===== config.mk =====
export PLATFORM = ihp-sg13g2
export DESIGN_NAME = rv32_multicycle_ctrl_flat
export DESIGN_NICKNAME = d
export VERILOG_FILES = /design/src/rtl/rv32_multicycle_ctrl_if.sv /design/src/rtl/rv32_multicycle_ctrl.sv /design/src/flat_wrapper.sv
export SDC_FILE = /design/constraint.sdc
export NUM_CORES = 1
export LEC_CHECK = 0
export ABC_CLOCK_PERIOD_IN_PS = 3200
export CAP_MARGIN = 20
export CORE_MARGIN = 20
export CORE_UTILIZATION = 65
export CTS_CLUSTER_DIAMETER = 120
export DETAILED_ROUTE_END_ITERATION = 12
export DONT_BUFFER_PORTS = 1
export GPL_ROUTABILITY_DRIVEN = 1
export GPL_TIMING_DRIVEN = 1
export PLACE_DENSITY = 0.84
export SETUP_SLACK_MARGIN = 0.02
export SLEW_MARGIN = 20
export SYNTH_ARGS = -nofsm -noshare
export SYNTH_HDL_FRONTEND = slang
export SYNTH_SLANG_ARGS = --single-unit

===== constraint.sdc =====
create_clock -name clk -period 3.2 [get_ports clk]
set_clock_uncertainty 0.05 [all_clocks]
set_input_delay 0.16 -clock clk [delete_from_list [all_inputs] [get_ports clk]]
set_output_delay 0.16 -clock clk [all_outputs]
set_load 0.005 [all_outputs]

===== src/rtl/rv32_multicycle_ctrl_if.sv =====
// Control bundle between the multicycle RV32I controller and its datapath:
// IR fields and memory/branch status in, datapath enables/selects out.
interface rv32_multicycle_ctrl_if #(
  parameter int CNT_W = 32
);
  logic [6:0]       opcode;
  logic [2:0]       funct3;
  logic             funct7_5;
  logic             mem_ready;
  logic             branch_taken;

  logic [2:0]       state;
  logic             mem_req;
  logic             mem_we;
  logic             mem_addr_sel;
  logic             ir_we;
  logic             pc_we;
  logic [1:0]       pc_sel;
  logic             alu_a_sel;
  logic             alu_b_sel;
  logic [3:0]       alu_ctrl;
  logic             reg_we;
  logic [1:0]       wb_sel;
  logic             illegal;
  logic [CNT_W-1:0] instret;

  modport master (
    input  opcode, funct3, funct7_5, mem_ready, branch_taken,
    output state, mem_req, mem_we, mem_addr_sel, ir_we, pc_we, pc_sel,
           alu_a_sel, alu_b_sel, alu_ctrl, reg_we, wb_sel, illegal, instret
  );

  modport slave (
    output opcode, funct3, funct7_5, mem_ready, branch_taken,
    input  state, mem_req, mem_we, mem_addr_sel, ir_we, pc_we, pc_sel,
           alu_a_sel, alu_b_sel, alu_ctrl, reg_we, wb_sel, illegal, instret
  );
endinterface


===== src/rtl/rv32_multicycle_ctrl.sv =====
// Multicycle RV32I control FSM: sequences fetch/decode/exec/mem/writeback over a
// shared single-port memory and counts retired instructions.
//
// state  | meaning
// FETCH  | read instruction at PC, load IR on mem_ready
// DECODE | classify opcode, trap on unsupported
// EXEC   | ALU setup; branches resolve and retire here
// MEM    | load/store access at ALU address; stores retire here
// WB     | register write and PC update, retire
// TRAP   | unsupported opcode, held until reset
module rv32_multicycle_ctrl #(
  parameter int CNT_W = 32
) (
  input logic                   clk,
  input logic                   rst,
  rv32_multicycle_ctrl_if.master bus
);
  typedef enum logic [2:0] {
    FETCH  = 3'd0,
    DECODE = 3'd1,
    EXEC   = 3'd2,
    MEM    = 3'd3,
    WB     = 3'd4,
    TRAP   = 3'd5
  } state_t;

  localparam logic [6:0] OP_R      = 7'b0110011;
  localparam logic [6:0] OP_I      = 7'b0010011;
  localparam logic [6:0] OP_LOAD   = 7'b0000011;
  localparam logic [6:0] OP_STORE  = 7'b0100011;
  localparam logic [6:0] OP_BRANCH = 7'b1100011;
  localparam logic [6:0] OP_JAL    = 7'b1101111;
  localparam logic [6:0] OP_JALR   = 7'b1100111;
  localparam logic [6:0] OP_LUI    = 7'b0110111;
  localparam logic [6:0] OP_AUIPC  = 7'b0010111;

  state_t           state_q, state_d;
  logic [CNT_W-1:0] instret_q;

  logic       mem_req_c, mem_we_c, mem_addr_sel_c, ir_we_c, pc_we_c;
  logic [1:0] pc_sel_c, wb_sel_c;
  logic       alu_a_sel_c, alu_b_sel_c, reg_we_c, illegal_c;
  logic [3:0] alu_ctrl_c;
  logic       supported;

  always_ff @(posedge clk or posedge rst) begin
    if (rst) begin
      state_q   <= FETCH;
      instret_q <= '0;
    end else begin
      state_q <= state_d;
      if (pc_we_c && state_q != TRAP)
        instret_q <= instret_q + 1'b1;
    end
  end

  always_comb begin
    supported = 1'b0;
    case (bus.opcode)
      OP_R, OP_I, OP_LOAD, OP_STORE, OP_BRANCH,
      OP_JAL, OP_JALR, OP_LUI, OP_AUIPC: supported = 1'b1;
      default:                           supported = 1'b0;
    endcase
  end

  always_comb begin
    state_d        = state_q;
    mem_req_c      = 1'b0;
    mem_we_c       = 1'b0;
    mem_addr_sel_c = 1'b0;
    ir_we_c        = 1'b0;
    pc_we_c        = 1'b0;
    pc_sel_c       = 2'b00;
    alu_a_sel_c    = 1'b0;
    alu_b_sel_c    = 1'b0;
    alu_ctrl_c     = 4'b0000;
    reg_we_c       = 1'b0;
    wb_sel_c       = 2'b00;
    illegal_c      = 1'b0;

    case (state_q)
      FETCH: begin
        mem_req_c = 1'b1;
        if (bus.mem_ready) begin
          ir_we_c = 1'b1;
          state_d = DECODE;
        end
      end
      DECODE: state_d = supported ? EXEC : TRAP;
      EXEC: begin
        case (bus.opcode)
          OP_R: begin
            alu_ctrl_c = {bus.funct7_5, bus.funct3};
            state_d    = WB;
          end
          OP_I: begin
            alu_b_sel_c = 1'b1;
            // IR[30] only selects SRAI vs SRLI; for other I-ops it is immediate bits
            alu_ctrl_c  = (bus.funct3 == 3'b101) ? {bus.funct7_5, bus.funct3}
                                                 : {1'b0, bus.funct3};
            state_d     = WB;
          end
          OP_LOAD, OP_STORE: begin
            alu_b_sel_c = 1'b1;
            state_d     = MEM;
          end
          OP_BRANCH: begin
            case (bus.funct3[2:1])
              2'b10:   alu_ctrl_c = 4'b0010;
              2'b11:   alu_ctrl_c = 4'b0011;
              default: alu_ctrl_c = 4'b1000;
            endcase
            pc_we_c  = 1'b1;
            pc_sel_c = bus.branch_taken ? 2'b01 : 2'b00;
            state_d  = FETCH;
          end
          OP_AUIPC: begin
            alu_a_sel_c = 1'b1;
            alu_b_sel_c = 1'b1;
            state_d     = WB;
          end
          OP_JAL, OP_JALR, OP_LUI: state_d = WB;
          default:                 state_d = TRAP;
        endcase
      end
      MEM: begin
        mem_req_c      = 1'b1;
        mem_addr_sel_c = 1'b1;
        mem_we_c       = (bus.opcode == OP_STORE);
        if (bus.mem_ready) begin
          if (bus.opcode == OP_STORE) begin
            pc_we_c = 1'b1;
            state_d = FETCH;
          end else begin
            state_d = WB;
          end
        end
      end
      WB: begin
        reg_we_c = 1'b1;
        pc_we_c  = 1'b1;
        state_d  = FETCH;
        case (bus.opcode)
          OP_LOAD: wb_sel_c = 2'b01;
          OP_JAL:  begin wb_sel_c = 2'b10; pc_sel_c = 2'b01; end
          OP_JALR: begin
            wb_sel_c    = 2'b10;
            pc_sel_c    = 2'b10;
            alu_b_sel_c = 1'b1;
          end
          OP_LUI:  wb_sel_c = 2'b11;
          default: wb_sel_c = 2'b00;
        endcase
      end
      TRAP:    illegal_c = 1'b1;
      default: state_d = FETCH;
    endcase
  end

  // Gate with rst so an aborted instruction cannot leak a write in the reset cycle
  assign bus.state        = state_q;
  assign bus.mem_req      = mem_req_c & ~rst;
  assign bus.mem_we       = mem_we_c & ~rst;
  assign bus.mem_addr_sel = mem_addr_sel_c & ~rst;
  assign bus.ir_we        = ir_we_c & ~rst;
  assign bus.pc_we        = pc_we_c & ~rst;
  assign bus.pc_sel       = rst ? 2'b00 : pc_sel_c;
  assign bus.alu_a_sel    = alu_a_sel_c & ~rst;
  assign bus.alu_b_sel    = alu_b_sel_c & ~rst;
  assign bus.alu_ctrl     = rst ? 4'b0000 : alu_ctrl_c;
  assign bus.reg_we       = reg_we_c & ~rst;
  assign bus.wb_sel       = rst ? 2'b00 : wb_sel_c;
  assign bus.illegal      = illegal_c & ~rst;
  assign bus.instret      = rst ? '0 : instret_q;
endmodule


===== src/flat_wrapper.sv =====
// flat-port wrapper written by rule: the top's interface ports become plain ports
module rv32_multicycle_ctrl_flat 
#(
  parameter int CNT_W = 32
)
  (clk, rst, bus_opcode, bus_funct3, bus_funct7_5, bus_mem_ready, bus_branch_taken, bus_state, bus_mem_req, bus_mem_we, bus_mem_addr_sel, bus_ir_we, bus_pc_we, bus_pc_sel, bus_alu_a_sel, bus_alu_b_sel, bus_alu_ctrl, bus_reg_we, bus_wb_sel, bus_illegal, bus_instret);
  rv32_multicycle_ctrl_if #(.CNT_W(CNT_W)) bus_i ();
  input logic clk;
  input logic rst;
  input wire logic [$bits(bus_i.opcode)-1:0] bus_opcode;
  input wire logic [$bits(bus_i.funct3)-1:0] bus_funct3;
  input wire logic [$bits(bus_i.funct7_5)-1:0] bus_funct7_5;
  input wire logic [$bits(bus_i.mem_ready)-1:0] bus_mem_ready;
  input wire logic [$bits(bus_i.branch_taken)-1:0] bus_branch_taken;
  output wire logic [$bits(bus_i.state)-1:0] bus_state;
  output wire logic [$bits(bus_i.mem_req)-1:0] bus_mem_req;
  output wire logic [$bits(bus_i.mem_we)-1:0] bus_mem_we;
  output wire logic [$bits(bus_i.mem_addr_sel)-1:0] bus_mem_addr_sel;
  output wire logic [$bits(bus_i.ir_we)-1:0] bus_ir_we;
  output wire logic [$bits(bus_i.pc_we)-1:0] bus_pc_we;
  output wire logic [$bits(bus_i.pc_sel)-1:0] bus_pc_sel;
  output wire logic [$bits(bus_i.alu_a_sel)-1:0] bus_alu_a_sel;
  output wire logic [$bits(bus_i.alu_b_sel)-1:0] bus_alu_b_sel;
  output wire logic [$bits(bus_i.alu_ctrl)-1:0] bus_alu_ctrl;
  output wire logic [$bits(bus_i.reg_we)-1:0] bus_reg_we;
  output wire logic [$bits(bus_i.wb_sel)-1:0] bus_wb_sel;
  output wire logic [$bits(bus_i.illegal)-1:0] bus_illegal;
  output wire logic [$bits(bus_i.instret)-1:0] bus_instret;
  assign bus_i.opcode = bus_opcode;
  assign bus_i.funct3 = bus_funct3;
  assign bus_i.funct7_5 = bus_funct7_5;
  assign bus_i.mem_ready = bus_mem_ready;
  assign bus_i.branch_taken = bus_branch_taken;
  assign bus_state = bus_i.state;
  assign bus_mem_req = bus_i.mem_req;
  assign bus_mem_we = bus_i.mem_we;
  assign bus_mem_addr_sel = bus_i.mem_addr_sel;
  assign bus_ir_we = bus_i.ir_we;
  assign bus_pc_we = bus_i.pc_we;
  assign bus_pc_sel = bus_i.pc_sel;
  assign bus_alu_a_sel = bus_i.alu_a_sel;
  assign bus_alu_b_sel = bus_i.alu_b_sel;
  assign bus_alu_ctrl = bus_i.alu_ctrl;
  assign bus_reg_we = bus_i.reg_we;
  assign bus_wb_sel = bus_i.wb_sel;
  assign bus_illegal = bus_i.illegal;
  assign bus_instret = bus_i.instret;
  rv32_multicycle_ctrl #(.CNT_W(CNT_W)) u_core (.clk(clk), .rst(rst), .bus(bus_i));
endmodule

=== Yosys cells after proc, flatten, opt, wreduce, memory -nomap -nowiden ===
Cells that the tools add are included.

* Register bits: 35
* Input port bits: 15
* Output and inout bits: 52
* Logic and storage cells: 80

* $add $sub $neg: 1
* Equal/unequal tests: 20
* Multiplexer cells: 37
* Bitwise operators: 11
* Reductions and logical operators: 9

{| class="wikitable"
|+ Operators with widths
! operator !! count
|-
| $add A32 B1 Y32 const B || 1
|-
| $mux W32 || 1
|-
| $eq A7 B6 Y1 const B || 3
|-
| $eq A7 B7 Y1 const B || 3
|-
| $mux W1 || 16
|-
| $pmux W3 S5 || 1
|-
| $eq A7 B5 Y1 const B || 2
|-
| $mux W3 || 4
|-
| $mux W4 || 3
|-
| $pmux W4 S3 || 1
|-
| $and A1 B1 Y1 || 9
|-
| $eq A3 B3 Y1 const B || 3
|-
| $pmux W3 S3 || 1
|-
| $reduce_or A9 Y1 || 1
|-
| $mux W2 || 4
|-
| $pmux W2 S2 || 2
|-
| $pmux W4 S2 || 1
|-
| $eq A7 B2 Y1 const B || 1
|-
| $eq A3 B2 Y1 const B || 2
|-
| $pmux W2 S3 || 1
|-
| $reduce_or A2 Y1 || 3
|-
| $reduce_or A6 Y1 || 1
|-
| $eq A2 B2 Y1 const B || 2
|-
| $ne A2 B2 Y1 const B || 2
|-
| other kinds (9) || 10
|}

=== Longest topological paths before layout ===
Gate-level depths: netlist of the first run.

* Word-level depth: 5
* Depth in mapped cells: 8
* Gate-level depth less buffers: 6

=== Worst setup path after synthesis of the first run ===
OpenSTA, ideal clock, no wires.

* Path type: input to output
* Start point: in rst
* End point: out bus_alu_b_sel
* Arrival: 1491 ps
* Required time: 2990 ps
* Path slack: 1499 ps
* Cell stages on the path: 6
* Buffers on the path: 1
* Cell sequence: buf_1 -> inv_1 -> nand3_1 -> nor3_1 -> nor2b_1 -> nand2b_1

* Cells in the longest elaborated chain, start to end: 2

{| class="wikitable"
|+ Ends and longest elaborated chain
! what !! RTL line !! source
|-
| start: declaration || flat_wrapper.sv:9 || <nowiki>input logic rst;</nowiki>
|-
| $not A1 Y1 || rv32_multicycle_ctrl.sv:169 || <nowiki>assign bus.alu_b_sel = alu_b_sel_c & ~rst;</nowiki>
|-
| $and A1 B1 Y1 || rv32_multicycle_ctrl.sv:169 ||
|-
| end: declaration || flat_wrapper.sv:23 || <nowiki>output wire logic [$bits(bus_i.alu_b_sel)-1:0] bus_alu_b_sel;</nowiki>
|}

Every way passes these cells.

=== Final worst setup path of the first run ===
* Start point: reg u_core.state_q[0] (netlist: u_core.bus.state[0])
* End point: reg u_core.instret_q[10]

* Cells in the longest elaborated chain, start to end: 3
* Elaborated cells between the ends (all ways): 6
* Classes of those cells: eq/ne: 4; mux: 1; reduce/logical: 1

{| class="wikitable"
|+ Ends and longest elaborated chain
! what !! RTL line !! source
|-
| start: declaration || rv32_multicycle_ctrl.sv:37 || <nowiki>state_t state_q, state_d;</nowiki>
|-
| start signal: assignment || rv32_multicycle_ctrl.sv:51 || <nowiki>state_q <= state_d;</nowiki>
|-
| $eq A3 B3 Y1 / $eq A3 B2 Y1 (equally long branches) || rv32_multicycle_ctrl.sv:81 || <nowiki>case (state_q)</nowiki>
|-
| $pmux W1 S3 || rv32_multicycle_ctrl.sv:81 ||
|-
| $logic_and A1 B1 Y1 * || rv32_multicycle_ctrl.sv:52 || <nowiki>if (pc_we_c && state_q != TRAP)</nowiki>
|-
| end signal: assignment || rv32_multicycle_ctrl.sv:53 || <nowiki>instret_q <= instret_q + 1'b1;</nowiki>
|-
| end: declaration || rv32_multicycle_ctrl.sv:38 || <nowiki>logic [CNT_W-1:0] instret_q;</nowiki>
|}

Every way passes the cells marked *; elsewhere a longest branch is shown, timed or not.
A chain may end at the register's enable or synchronous reset.

==> impl_metrics.csv, run 1 <==
group,metric,value,unit
yosys,synth_top_area_share,44.8,%
detailed_routing,vias_per_cell,6.28,
place,port_buffers,0,
cts,cts_tree,"done",
global_routing,grt_pass1_wl,10900,um
worst_setup_path,crit_required,3250,ps
yosys,synth_mux_area_share,0,%
layout,area_growth,3.60,%
place,dp.cells,248,
yosys,ys_top_cells_by_area,"dfrbpq_1 (45%), xnor2_1 (8.7%), nor2b_1 (7.3%), nand2_1 (4.7%), nor2_1 (3.6%)",
yosys,synthCells,249,
yosys,synth_xor_area_share,12.1,%
yosys,synth_ff_type,"dfrbpq_1",
worst_setup_path,crit_path_end_kind,"flop",
die,nWellTaps,0,
yosys,synth_compound_area_share,5.26,%
pwr,ir_worst_vdd,1.88,mV
sta,fanout_violations,0,
detailed_routing,firstDrtPassIters,4,
cts,hold_buffers,0,
sta,final_max_slew_viol_count,0,
die,ios,67,
cts,numCtsBuffers,9,
place,gp_congestion,0.523,
layout,mostFrequentLayoutCells,"dfrbpq_1 (35), nor2b_1 (31), nand2_1 (25)",
worst_hold_path,hp-start,"bus_mem_ready",
cts,clock_path_buffers,2,
cts,clock_sinks,35,
sta,hold_viol,0,
detailed_routing,wl,6750,um
worst_setup_path,rrSetupSlack,1590,ps
yosys,synth_area,0.00383,mm2
detailed_routing,route.detailed.drc,0,
sta,setup-violations-final,0,
pwr,power_density,266,mW/mm2
pwr,power.leakage,113,nW
worst_hold_path,hold_class,"in -> reg",
detailed_routing,postRouteAntennaNets,0,
die,die_h,117,um
worst_setup_path,cp.arrival,1660,ps
layout,instances_no_fill,262,
detailed_routing,routedWlPerCell,25.8,um
worst_setup_path,timing.rr.start,"u_core.bus.state[0]$_DFFE_PP0P_",
die,die-width,117,um
job,cap_violations,0,
yosys,synth_comb_area_leader,"simple AND/OR/NAND/NOR gates",
die,initial_core_util,69.8,%
pwr,total_power,1.06,mW
place,hpwl,5400,um
sta,rsz0062_at_grt,"no",
layout,diodes,0,
outcome,outcome,"complete, no violations",
layout,final_common_cell,"dfrbpq_1",
detailed_routing,routed-wl-metal3,2830,um
die,placement_rows,19,
cts,ctsHtreeMaxLevel,3,
die,die_area,0.0136,mm2
cts,cts_resized,0,
global_routing,globalRouteOverflowTotal,0,
yosys,yosysSeqAreaShare,44.8,%
cts,worstSkewPairLatency,220,ps
global_routing,antenna_found_initial,0,
worst_setup_path,critPathMaxFanout,8,
layout,drive_gt1_share,5.73,%
worst_setup_path,r2r_cells,8,
yosys,synth_cell_types,32,
detailed_routing,wl_metal4,149,um
cts,clkTransAtPathRegs,40,ps
detailed_routing,wl_metal2,3770,um
sta,timing.final.crit_period,1610,ps
global_routing,grt_pass1_vias,1660,
detailed_routing,dr_total_vias,1646,
layout,nets,274,
worst_hold_path,hold-path-endpoint,"u_core.bus.state[1]$_DFFE_PP0P_",
yosys,synth_warnings,1,
worst_setup_path,worstReg2RegEnd,"u_core.instret_q[10]$_DFFE_PP0P_",
sta,max_slew_margin,84.4,%
sta,fmax,620,MHz
yosys,ys_seq_elements,35,
worst_setup_path,start_kind,"flop",
sta,tightest_slew,390,ps
sta,fin_crit_sh,50.4,%
worst_hold_path,holdPathStages,3,
cts,cts-root-buf,"buf_4",
global_routing,track_usage,7.07,%
yosys,synthesis.nets,264,
worst_setup_path,crit_type,"reg -> reg",
yosys,synth-simple-area-share,34.1,%
cts,post-cts-setup-buffer-count,0,
global_routing,grt_max_degree,36,
detailed_routing,drt_iter0_markers,69,
yosys,synth_largest_area_cell,"dfrbpq_1",
yosys,postSynthAreaPerCell,15.4,um2
die,core_area,0.00548,mm2
sta,setup_tns,0,ps
## routing by layer
metal / share of wire (%) / up-vias / track usage [%]
Metal1: - / 882 / -
Metal2: 56 / 731 / 18.3
Metal3: 42 / 33 / 10.7
Metal4: 2.2 / 0 / 0.275
Metal5: 0 / - / 0
## worst max-delay path, stage by stage (launching register included)
cell      delay, ps
dfrbpq_1        220
buf_1           170
nand2_1          80
o21ai_1          90
a22oi_1         150
buf_1           190
nor3_1          250
nand4_1         180
xnor2_1         110
## cell families after synthesis
family / after synthesis
simple gates: 142
compound gates: 20
flops: 35
xor+xnor: 32
buf+inv: 20
## cell type report
cell class / count / area (um2)
clock buffer: 9 / 131
inverter: 9 / 49.0
timing repair buffer: 10 / 72.6
fill: 253 / 1520
sequential: 35 / 1710
clock inverter: 5 / 27.2
multi-input combinational: 194 / 1970
## how the worst max path moves through the flow
stage	from	to	slack (ps)
floorplan	rst	bus_alu_b_sel	1500
global route	u_core.bus.state[0]$_DFFE_PP0P_	u_core.instret_q[10]$_DFFE_PP0P_	1440
CTS	u_core.bus.state[0]$_DFFE_PP0P_	u_core.instret_q[10]$_DFFE_PP0P_	1590
finish	u_core.bus.state[0]$_DFFE_PP0P_	u_core.instret_q[10]$_DFFE_PP0P_	1590
detailed placement	bus_opcode[3]	u_core.instret_q[10]$_DFFE_PP0P_	1540
global placement	bus_opcode[3]	u_core.instret_q[10]$_DFFE_PP0P_	1580
## where the power goes
part | switching, mW | internal (mW) | total [mW]
Combinational | 0.0993 | 0.0662 | 0.166
Clock | 0.0996 | 0.108 | 0.207
Sequential | 0.0303 | 0.653 | 0.683
## sequential cells by signal, indices dropped and copies added, names as in the netlist
name,flops
u_core.bus.state,3
u_core.instret_q,32
## Yosys cell counts, types with 2 or more instances
cell      instances
nor4_1            3
and2_1            4
nand4_1           7
nor2b_1          31
nand3_1          14
nor2_1           19
buf_1             7
dfrbpq_1         35
nand3b_1          2
and3_1            6
o21ai_1           5
xor2_1            9
nor3_1           11
or4_1             2
nand2_1          25
a221oi_1          2
xnor2_1          23
nand2b_1          9
buf_2             3
a22oi_1           5
a21oi_1           8
inv_1             9
## through the flow
stage	hold WS [ps]	utilization (%)	worst slack [ps]	cell area, um2
final	86.8	72.4	1590	3970
after floorplan	208	-	1500	3830
after detailed placement	219	69.5	1540	3810
after global routing	75.1	72.4	1440	3970
after global placement	217	69.5	1580	3810
after CTS	74.2	72.4	1590	3970
(Power assumes the default switching activity.)
==> run 2, diff against run 1 <==
--- a/config.mk
+++ b/config.mk
@@ -5,16 +5,16 @@
 export SDC_FILE = /design/constraint.sdc
 export NUM_CORES = 1
 export LEC_CHECK = 0
-export ABC_CLOCK_PERIOD_IN_PS = 3200
+export ABC_CLOCK_PERIOD_IN_PS = 1600
 export CAP_MARGIN = 20
 export CORE_MARGIN = 20
-export CORE_UTILIZATION = 65
+export CORE_UTILIZATION = 62
 export CTS_CLUSTER_DIAMETER = 120
 export DETAILED_ROUTE_END_ITERATION = 12
 export DONT_BUFFER_PORTS = 1
 export GPL_ROUTABILITY_DRIVEN = 1
 export GPL_TIMING_DRIVEN = 1
-export PLACE_DENSITY = 0.84
+export PLACE_DENSITY = 0.81
 export SETUP_SLACK_MARGIN = 0.02
 export SLEW_MARGIN = 20
 export SYNTH_ARGS = -nofsm -noshare
==> constraint.sdc (replaced) <==
create_clock -name clk -period 1.6 [get_ports clk]
set_clock_uncertainty 0.05 [all_clocks]
set_input_delay 0.08 -clock clk [delete_from_list [all_inputs] [get_ports clk]]
set_output_delay 0.08 -clock clk [all_outputs]
set_load 0.005 [all_outputs]
==> run 2 against run 1 <==
Compared with the run above:
- sequential power rose by 100%
- worst setup slack got worse by 1500 ps
- clock power rose by 99%
- sequential cell count did not move
- total power rose by 100%
- die area rose by 3.2%
- via count rose by 1.8%
- final cell count rose by 2.3%
- count of clock-buffer cells in the layout did not move
- utilization fell by 3.8 points
- first-iteration DRC count rose by 39%
- final area rose by 2.2%
- critical endpoint is now u_core.instret_q[25]$_DFFE_PP0P_
- highest routed layer unchanged
==> impl_metrics.csv, run 2 (same netlist as run 1, synthesis figures left out) <==
group,metric,value,unit
outcome,outcome,"complete, no violations",
cts,worstSkewPairLatency,220,ps
worst_setup_path,cp_common_cell,"or3_2",
layout,diodes,0,
die,placement_rows,20,
place,dp.cells,251,
worst_setup_path,critPathMaxStageDelay,250,ps
detailed_routing,firstDrtPassIters,4,
job,cap_violations,0,
sta,hold_viol,0,
cts,clock_sinks,35,
worst_setup_path,critPathMaxFanout,5,
die,nWellTaps,0,
detailed_routing,routedWlPerCell,25.8,um
worst_setup_path,crit_path_end_kind,"flop",
global_routing,grt_pass1_vias,1614,
layout,fillCellCount,300,
cts,clkTransAtPathRegs,40,ps
detailed_routing,dr_total_vias,1676,
sta,max_slew_margin,85.6,%
detailed_routing,drt_iter0_markers,96,
sta,post-route-worst-setup-slack,87.3,ps
place,place_area,0.00383,mm2
detailed_routing,postRouteAntennaNets,0,
cts,cts-root-buf,"buf_4",
sta,timing.final.crit_period,1510,ps
pwr,ir_worst_vdd,3.60,mV
sta,final_max_slew_viol_count,0,
worst_hold_path,hold_class,"in -> reg",
layout,top_register,"u_core.instret_q",
place,hpwl,5390,um
global_routing,grt_max_degree,36,
sta,tightest_slew,361,ps
worst_setup_path,critPathTopFamily,"simple AND/OR/NAND/NOR gates",
die,die_h,119,um
detailed_routing,wl,6910,um
cts,ctsHtreeMaxLevel,3,
die,initial_core_util,64.7,%
sta,fanout_violations,0,
global_routing,track_usage,6.87,%
cts,cts_tree,"done",
worst_setup_path,crit_buf_inv,1,
die,die-width,119,um
worst_setup_path,crit_chain,"nand4_1 -> or4_1 -> buf_4 -> or3_2 -> or3_2 -> nor3_2 -> xor2_1",
global_routing,globalRouteOverflowTotal,0,
place,place_ws,51.5,ps
die,ios,67,
sta,fmax,661,MHz
layout,nets,280,
cts,numCtsBuffers,9,
worst_setup_path,crit_type,"reg -> reg",
detailed_routing,route.detailed.drc,0,
worst_setup_path,cp.arrival,1560,ps
layout,mostFrequentLayoutCells,"nor2b_1 (31), dfrbpq_1 (30), nand2_1 (25)",
layout,instances_no_fill,268,
pwr,power.leakage,133,nW
detailed_routing,vias_per_cell,6.25,
global_routing,grt_pass1_wl,10500,um
worst_setup_path,slowest_stage,"or4_1",
layout,final_cell_area,0.00406,mm2
worst_setup_path,start_kind,"flop",
cts,clock_path_buffers,2,
layout,area_growth,5.92,%
layout,drive_gt1_share,9.33,%
layout,final_common_cell,"nor2b_1",
worst_setup_path,crit_required,1650,ps
global_routing,antenna_found_initial,0,
pwr,total_power,2.13,mW
layout,largest_reg_flops,32,
die,die_area,0.0141,mm2
sta,fin_crit_sh,94.5,%
pwr,power_density,525,mW/mm2
place,gp_congestion,0.524,
die,core_area,0.00591,mm2
place,port_buffers,0,
sta,setup-violations-final,0,
==> run 2: cell types whose count changed in the layout (fill, tap and decap cells not counted), sizes merged <==
| cell | change |
|---|---|
| buf | +5 |
| dlygate4sd3 | +1 |
==> run 2: per-layer routing <==
layer,global-route usage (%),routed length (um)
Metal2,18.3,3920
Metal3,10.2,2890
Metal4,0,96
Metal5,0,0
==> run 2: cell type report <==
| type | instances | area, um2 | area share (%) |
|---|---|---|---|
| Clock inverter | 5 | 27.2 | 0.671 |
| Clock buffer | 9 | 131 | 3.22 |
| Sequential cell | 35 | 1720 | 42.5 |
| Multi-Input combinational cell | 194 | 1990 | 49.1 |
| Inverter | 9 | 49.0 | 1.21 |
| Timing Repair Buffer | 16 | 132 | 3.27 |
==> run 2: power breakdown <==
part           switching [mW]  internal, mW
clock network           0.197         0.215
registers              0.0592          1.31
logic                   0.209         0.138
==> run 2: final timing paths <==
path,startpoint,end,slack [ps],cells after the start
worst max-delay path,u_core.instret_q[2]$_DFFE_PP0P_,u_core.instret_q[25]$_DFFE_PP0P_,90,7
worst min-delay path,bus_mem_ready,u_core.bus.state[0]$_DFFE_PP0P_,50,3
worst max register to register,u_core.instret_q[2]$_DFFE_PP0P_,u_core.instret_q[25]$_DFFE_PP0P_,90,7
worst min register to register,u_core.instret_q[31]$_DFFE_PP0P_,u_core.instret_q[31]$_DFFE_PP0P_,230,1
max in group asynchronous,rst,u_core.instret_q[7]$_DFFE_PP0P_,810,4
min in group asynchronous,rst,u_core.instret_q[12]$_DFFE_PP0P_,200,2
==> run 2: what timing repair did <==
item                                    4_1_cts  5_1_grt
hold buffers                                  1        0
endpoints found under the setup margin        0        6
setup buffers                                 0        2
endpoints found under the hold margin         1        0
gates resized for setup                       0        9
==> run 2: stage by stage <==
step	hold slack (ps)	utilization (%)	TNS, ps
after floorplan	172	-	0
after global placement	153	64.8	0
after detailed placement	153	64.8	0
after CTS	33.8	67.7	0
after global routing	46.2	68.6	-7.75
final	47.2	68.6	0
==> run 2: worst reg2reg max path: cells and delay by family (launching register included) <==
family        cells  stage delay [ps]
simple gates      5              930
xor+xnor          1              110
flops             1              210
buf+inv           1               90
==> run 3, diff against run 2 <==
--- a/config.mk
+++ b/config.mk
@@ -5,16 +5,15 @@
 export SDC_FILE = /design/constraint.sdc
 export NUM_CORES = 1
 export LEC_CHECK = 0
-export ABC_CLOCK_PERIOD_IN_PS = 1600
+export ABC_CLOCK_PERIOD_IN_PS = 1400
 export CAP_MARGIN = 20
-export CORE_MARGIN = 20
-export CORE_UTILIZATION = 62
+export CORE_UTILIZATION = 55
 export CTS_CLUSTER_DIAMETER = 120
 export DETAILED_ROUTE_END_ITERATION = 12
 export DONT_BUFFER_PORTS = 1
 export GPL_ROUTABILITY_DRIVEN = 1
 export GPL_TIMING_DRIVEN = 1
-export PLACE_DENSITY = 0.81
+export PLACE_DENSITY = 0.73
 export SETUP_SLACK_MARGIN = 0.02
 export SLEW_MARGIN = 20
 export SYNTH_ARGS = -nofsm -noshare
==> constraint.sdc (replaced) <==
create_clock -name clk -period 1.4 [get_ports clk]
set_clock_uncertainty 0.05 [all_clocks]
set_input_delay 0.07 -clock clk [delete_from_list [all_inputs] [get_ports clk]]
set_output_delay 0.07 -clock clk [all_outputs]
set_load 0.005 [all_outputs]
==> run 3 against run 2 <==
Compared with the run above:
- final area increased by 4.9%
- worst setup slack got worse by 67 ps
- combinational power increased by 29%
- sequential share of layout area decreased by 2.2 points
- sequential cell count unchanged
==> impl_metrics.csv, run 3 (same netlist as run 1, synthesis figures left out) <==
group,metric,value,unit
job,cap_violations,0,
layout,fin_util,64.5,%
layout,mostFrequentLayoutCells,"buf_1 (36), dfrbpq_1 (34), nor2b_1 (31)",
worst_setup_path,cp.arrival,1420,ps
layout,drive_gt1_share,9.22,%
detailed_routing,firstDrtPassIters,5,
detailed_routing,dr_total_vias,1708,
cts,cts_tree,"done",
worst_setup_path,cp-startpoint,"u_core.instret_q[10]$_DFFE_PP0P_",
die,core_area,0.00659,mm2
sta,final_max_slew_viol_count,0,
pwr,ir_worst_vdd,5.02,mV
worst_hold_path,hold_class,"in -> reg",
layout,largest_reg_flops,32,
cts,clock_path_buffers,2,
sta,hold_viol,0,
worst_setup_path,crit_path_end_kind,"flop",
worst_setup_path,slowest_stage,"or4_1",
die,ios,67,
sta,timing.hold.ws,28.4,ps
sta,fanout_violations,0,
global_routing,grt_pass1_wl,11200,um
detailed_routing,postRouteAntennaNets,0,
place,dp.cells,269,
worst_setup_path,timing.rr.start,"u_core.instret_q[10]$_DFFE_PP0P_",
detailed_routing,routedWlPerCell,23.8,um
cts,worstSkewPairLatency,220,ps
detailed_routing,drt_iter0_markers,87,
die,placement_rows,21,
outcome,outcome,"complete, no violations",
cts,clkTransAtPathRegs,40,ps
cts,numCtsBuffers,9,
sta,fmax,725,MHz
worst_setup_path,crit_required,1440,ps
global_routing,grtUsagemetal2,18.5,%
detailed_routing,wl,6980,um
die,die_h,118,um
pwr,power.leakage,163,nW
pwr,power_density,581,mW/mm2
layout,area_growth,11.1,%
layout,top_register,"u_core.instret_q",
global_routing,grt-busiest-layer,"Metal2",
pwr,total_power,2.47,mW
global_routing,track_usage,7.15,%
worst_setup_path,crit_type,"reg -> reg",
layout,nets,305,
sta,fin_crit_sh,98.6,%
sta,setup-violations-final,0,
sta,tightest_slew,333,ps
sta,timing.final.crit_period,1380,ps
worst_hold_path,hp-start,"bus_mem_ready",
die,die_area,0.0140,mm2
global_routing,grt_pass1_vias,1726,
die,initial_core_util,58.1,%
cts,ctsHtreeMaxLevel,3,
detailed_routing,vias_per_cell,5.83,
sta,rsz0062_at_grt,"yes",
global_routing,globalRouteOverflowTotal,0,
layout,diodes,0,
worst_setup_path,critPathMaxFanout,4,
sta,max_slew_margin,86.7,%
worst_setup_path,crit_chain,"nand4_1 -> or4_1 -> or3_2 -> or3_1 -> buf_1 -> nor2_2 -> xor2_1",
die,nWellTaps,0,
layout,final_common_cell,"buf_1",
cts,cts-root-buf,"buf_4",
place,gp_congestion,0.503,
worst_setup_path,critPathMaxStageDelay,230,ps
global_routing,use_metal3,11.0,%
cts,clock_sinks,35,
die,die-width,118,um
worst_setup_path,start_kind,"flop",
detailed_routing,route.detailed.drc,0,
global_routing,grt_max_degree,36,
place,port_buffers,0,
layout,instances_no_fill,293,
global_routing,antenna_found_initial,0,
sta,setup_tns,0,ps
place,hpwl,5460,um
global_routing,globalRoutemetal4Util,0,%
==> run 3: cell types whose count changed in the layout (fill, tap and decap cells not counted), sizes merged <==
cell / change
buf: +25
==> run 3: critical path: cells and delay by family (launching register included) <==
kind	cells	cell delay, ps
xor gates and xnor gates	1	110
DFF	1	190
and+or+nand+nor	5	810
buffers and inverters	1	100
==> run 3: layout make-up <==
cell class | instances | area [um2]
flip-flops and latches | 35 | 1720
inverters | 9 | 50.8
clock buffers | 9 | 131
fillers | 339 | 2340
repair buffers | 41 | 325
multi-input cells | 194 | 2000
clock inverters | 5 | 27.2
==> run 3: stage by stage <==
| stage | instance area [um2] | setup slack, ps |
|---|---|---|
| after floorplan | 3830 | 39.2 |
| after global placement | 3970 | 56.5 |
| after global routing | 4250 | -89.5 |
| final | 4250 | 20.2 |
| after CTS | 4170 | 12.5 |
| after detailed placement | 3970 | 14.8 |
==> run 3: layer usage <==
metal | wire length, um | vias up
Metal5 | 0 | -
Metal4 | 56 | 0
Metal3 | 3100 | 19
Metal2 | 3830 | 745
Metal1 | - | 944
==> run 3: path summary, 6_finish.rpt <==
kind | endpoint | slack, ps | depth (start not counted)
setup / recovery | u_core.instret_q[26]$_DFFE_PP0P_ | 20 | 7
hold / removal | u_core.bus.state[0]$_DFFE_PP0P_ | 30 | 3
setup reg to reg | u_core.instret_q[26]$_DFFE_PP0P_ | 20 | 7
hold reg to reg | u_core.instret_q[31]$_DFFE_PP0P_ | 230 | 1
max in group asynchronous | u_core.instret_q[15]$_DFFE_PP0P_ | 840 | 3
min in group asynchronous | u_core.instret_q[11]$_DFFE_PP0P_ | 170 | 2
==> run 3: power by group <==
part | switching, mW | internal [mW]
Combinational | 0.256 | 0.194
Sequential | 0.0546 | 1.50
Clock | 0.229 | 0.246
Total | 0.539 | 1.93
==> run 3: repair_timing <==
action / 4_1_cts / 5_1_grt
setup buffers: 3 / 8
hold buffers: 1 / 0
setup endpoints to repair: 5 / 31
resized for setup: 0 / 10
pin swaps: 4 / 16
hold endpoints to repair: 1 / 0
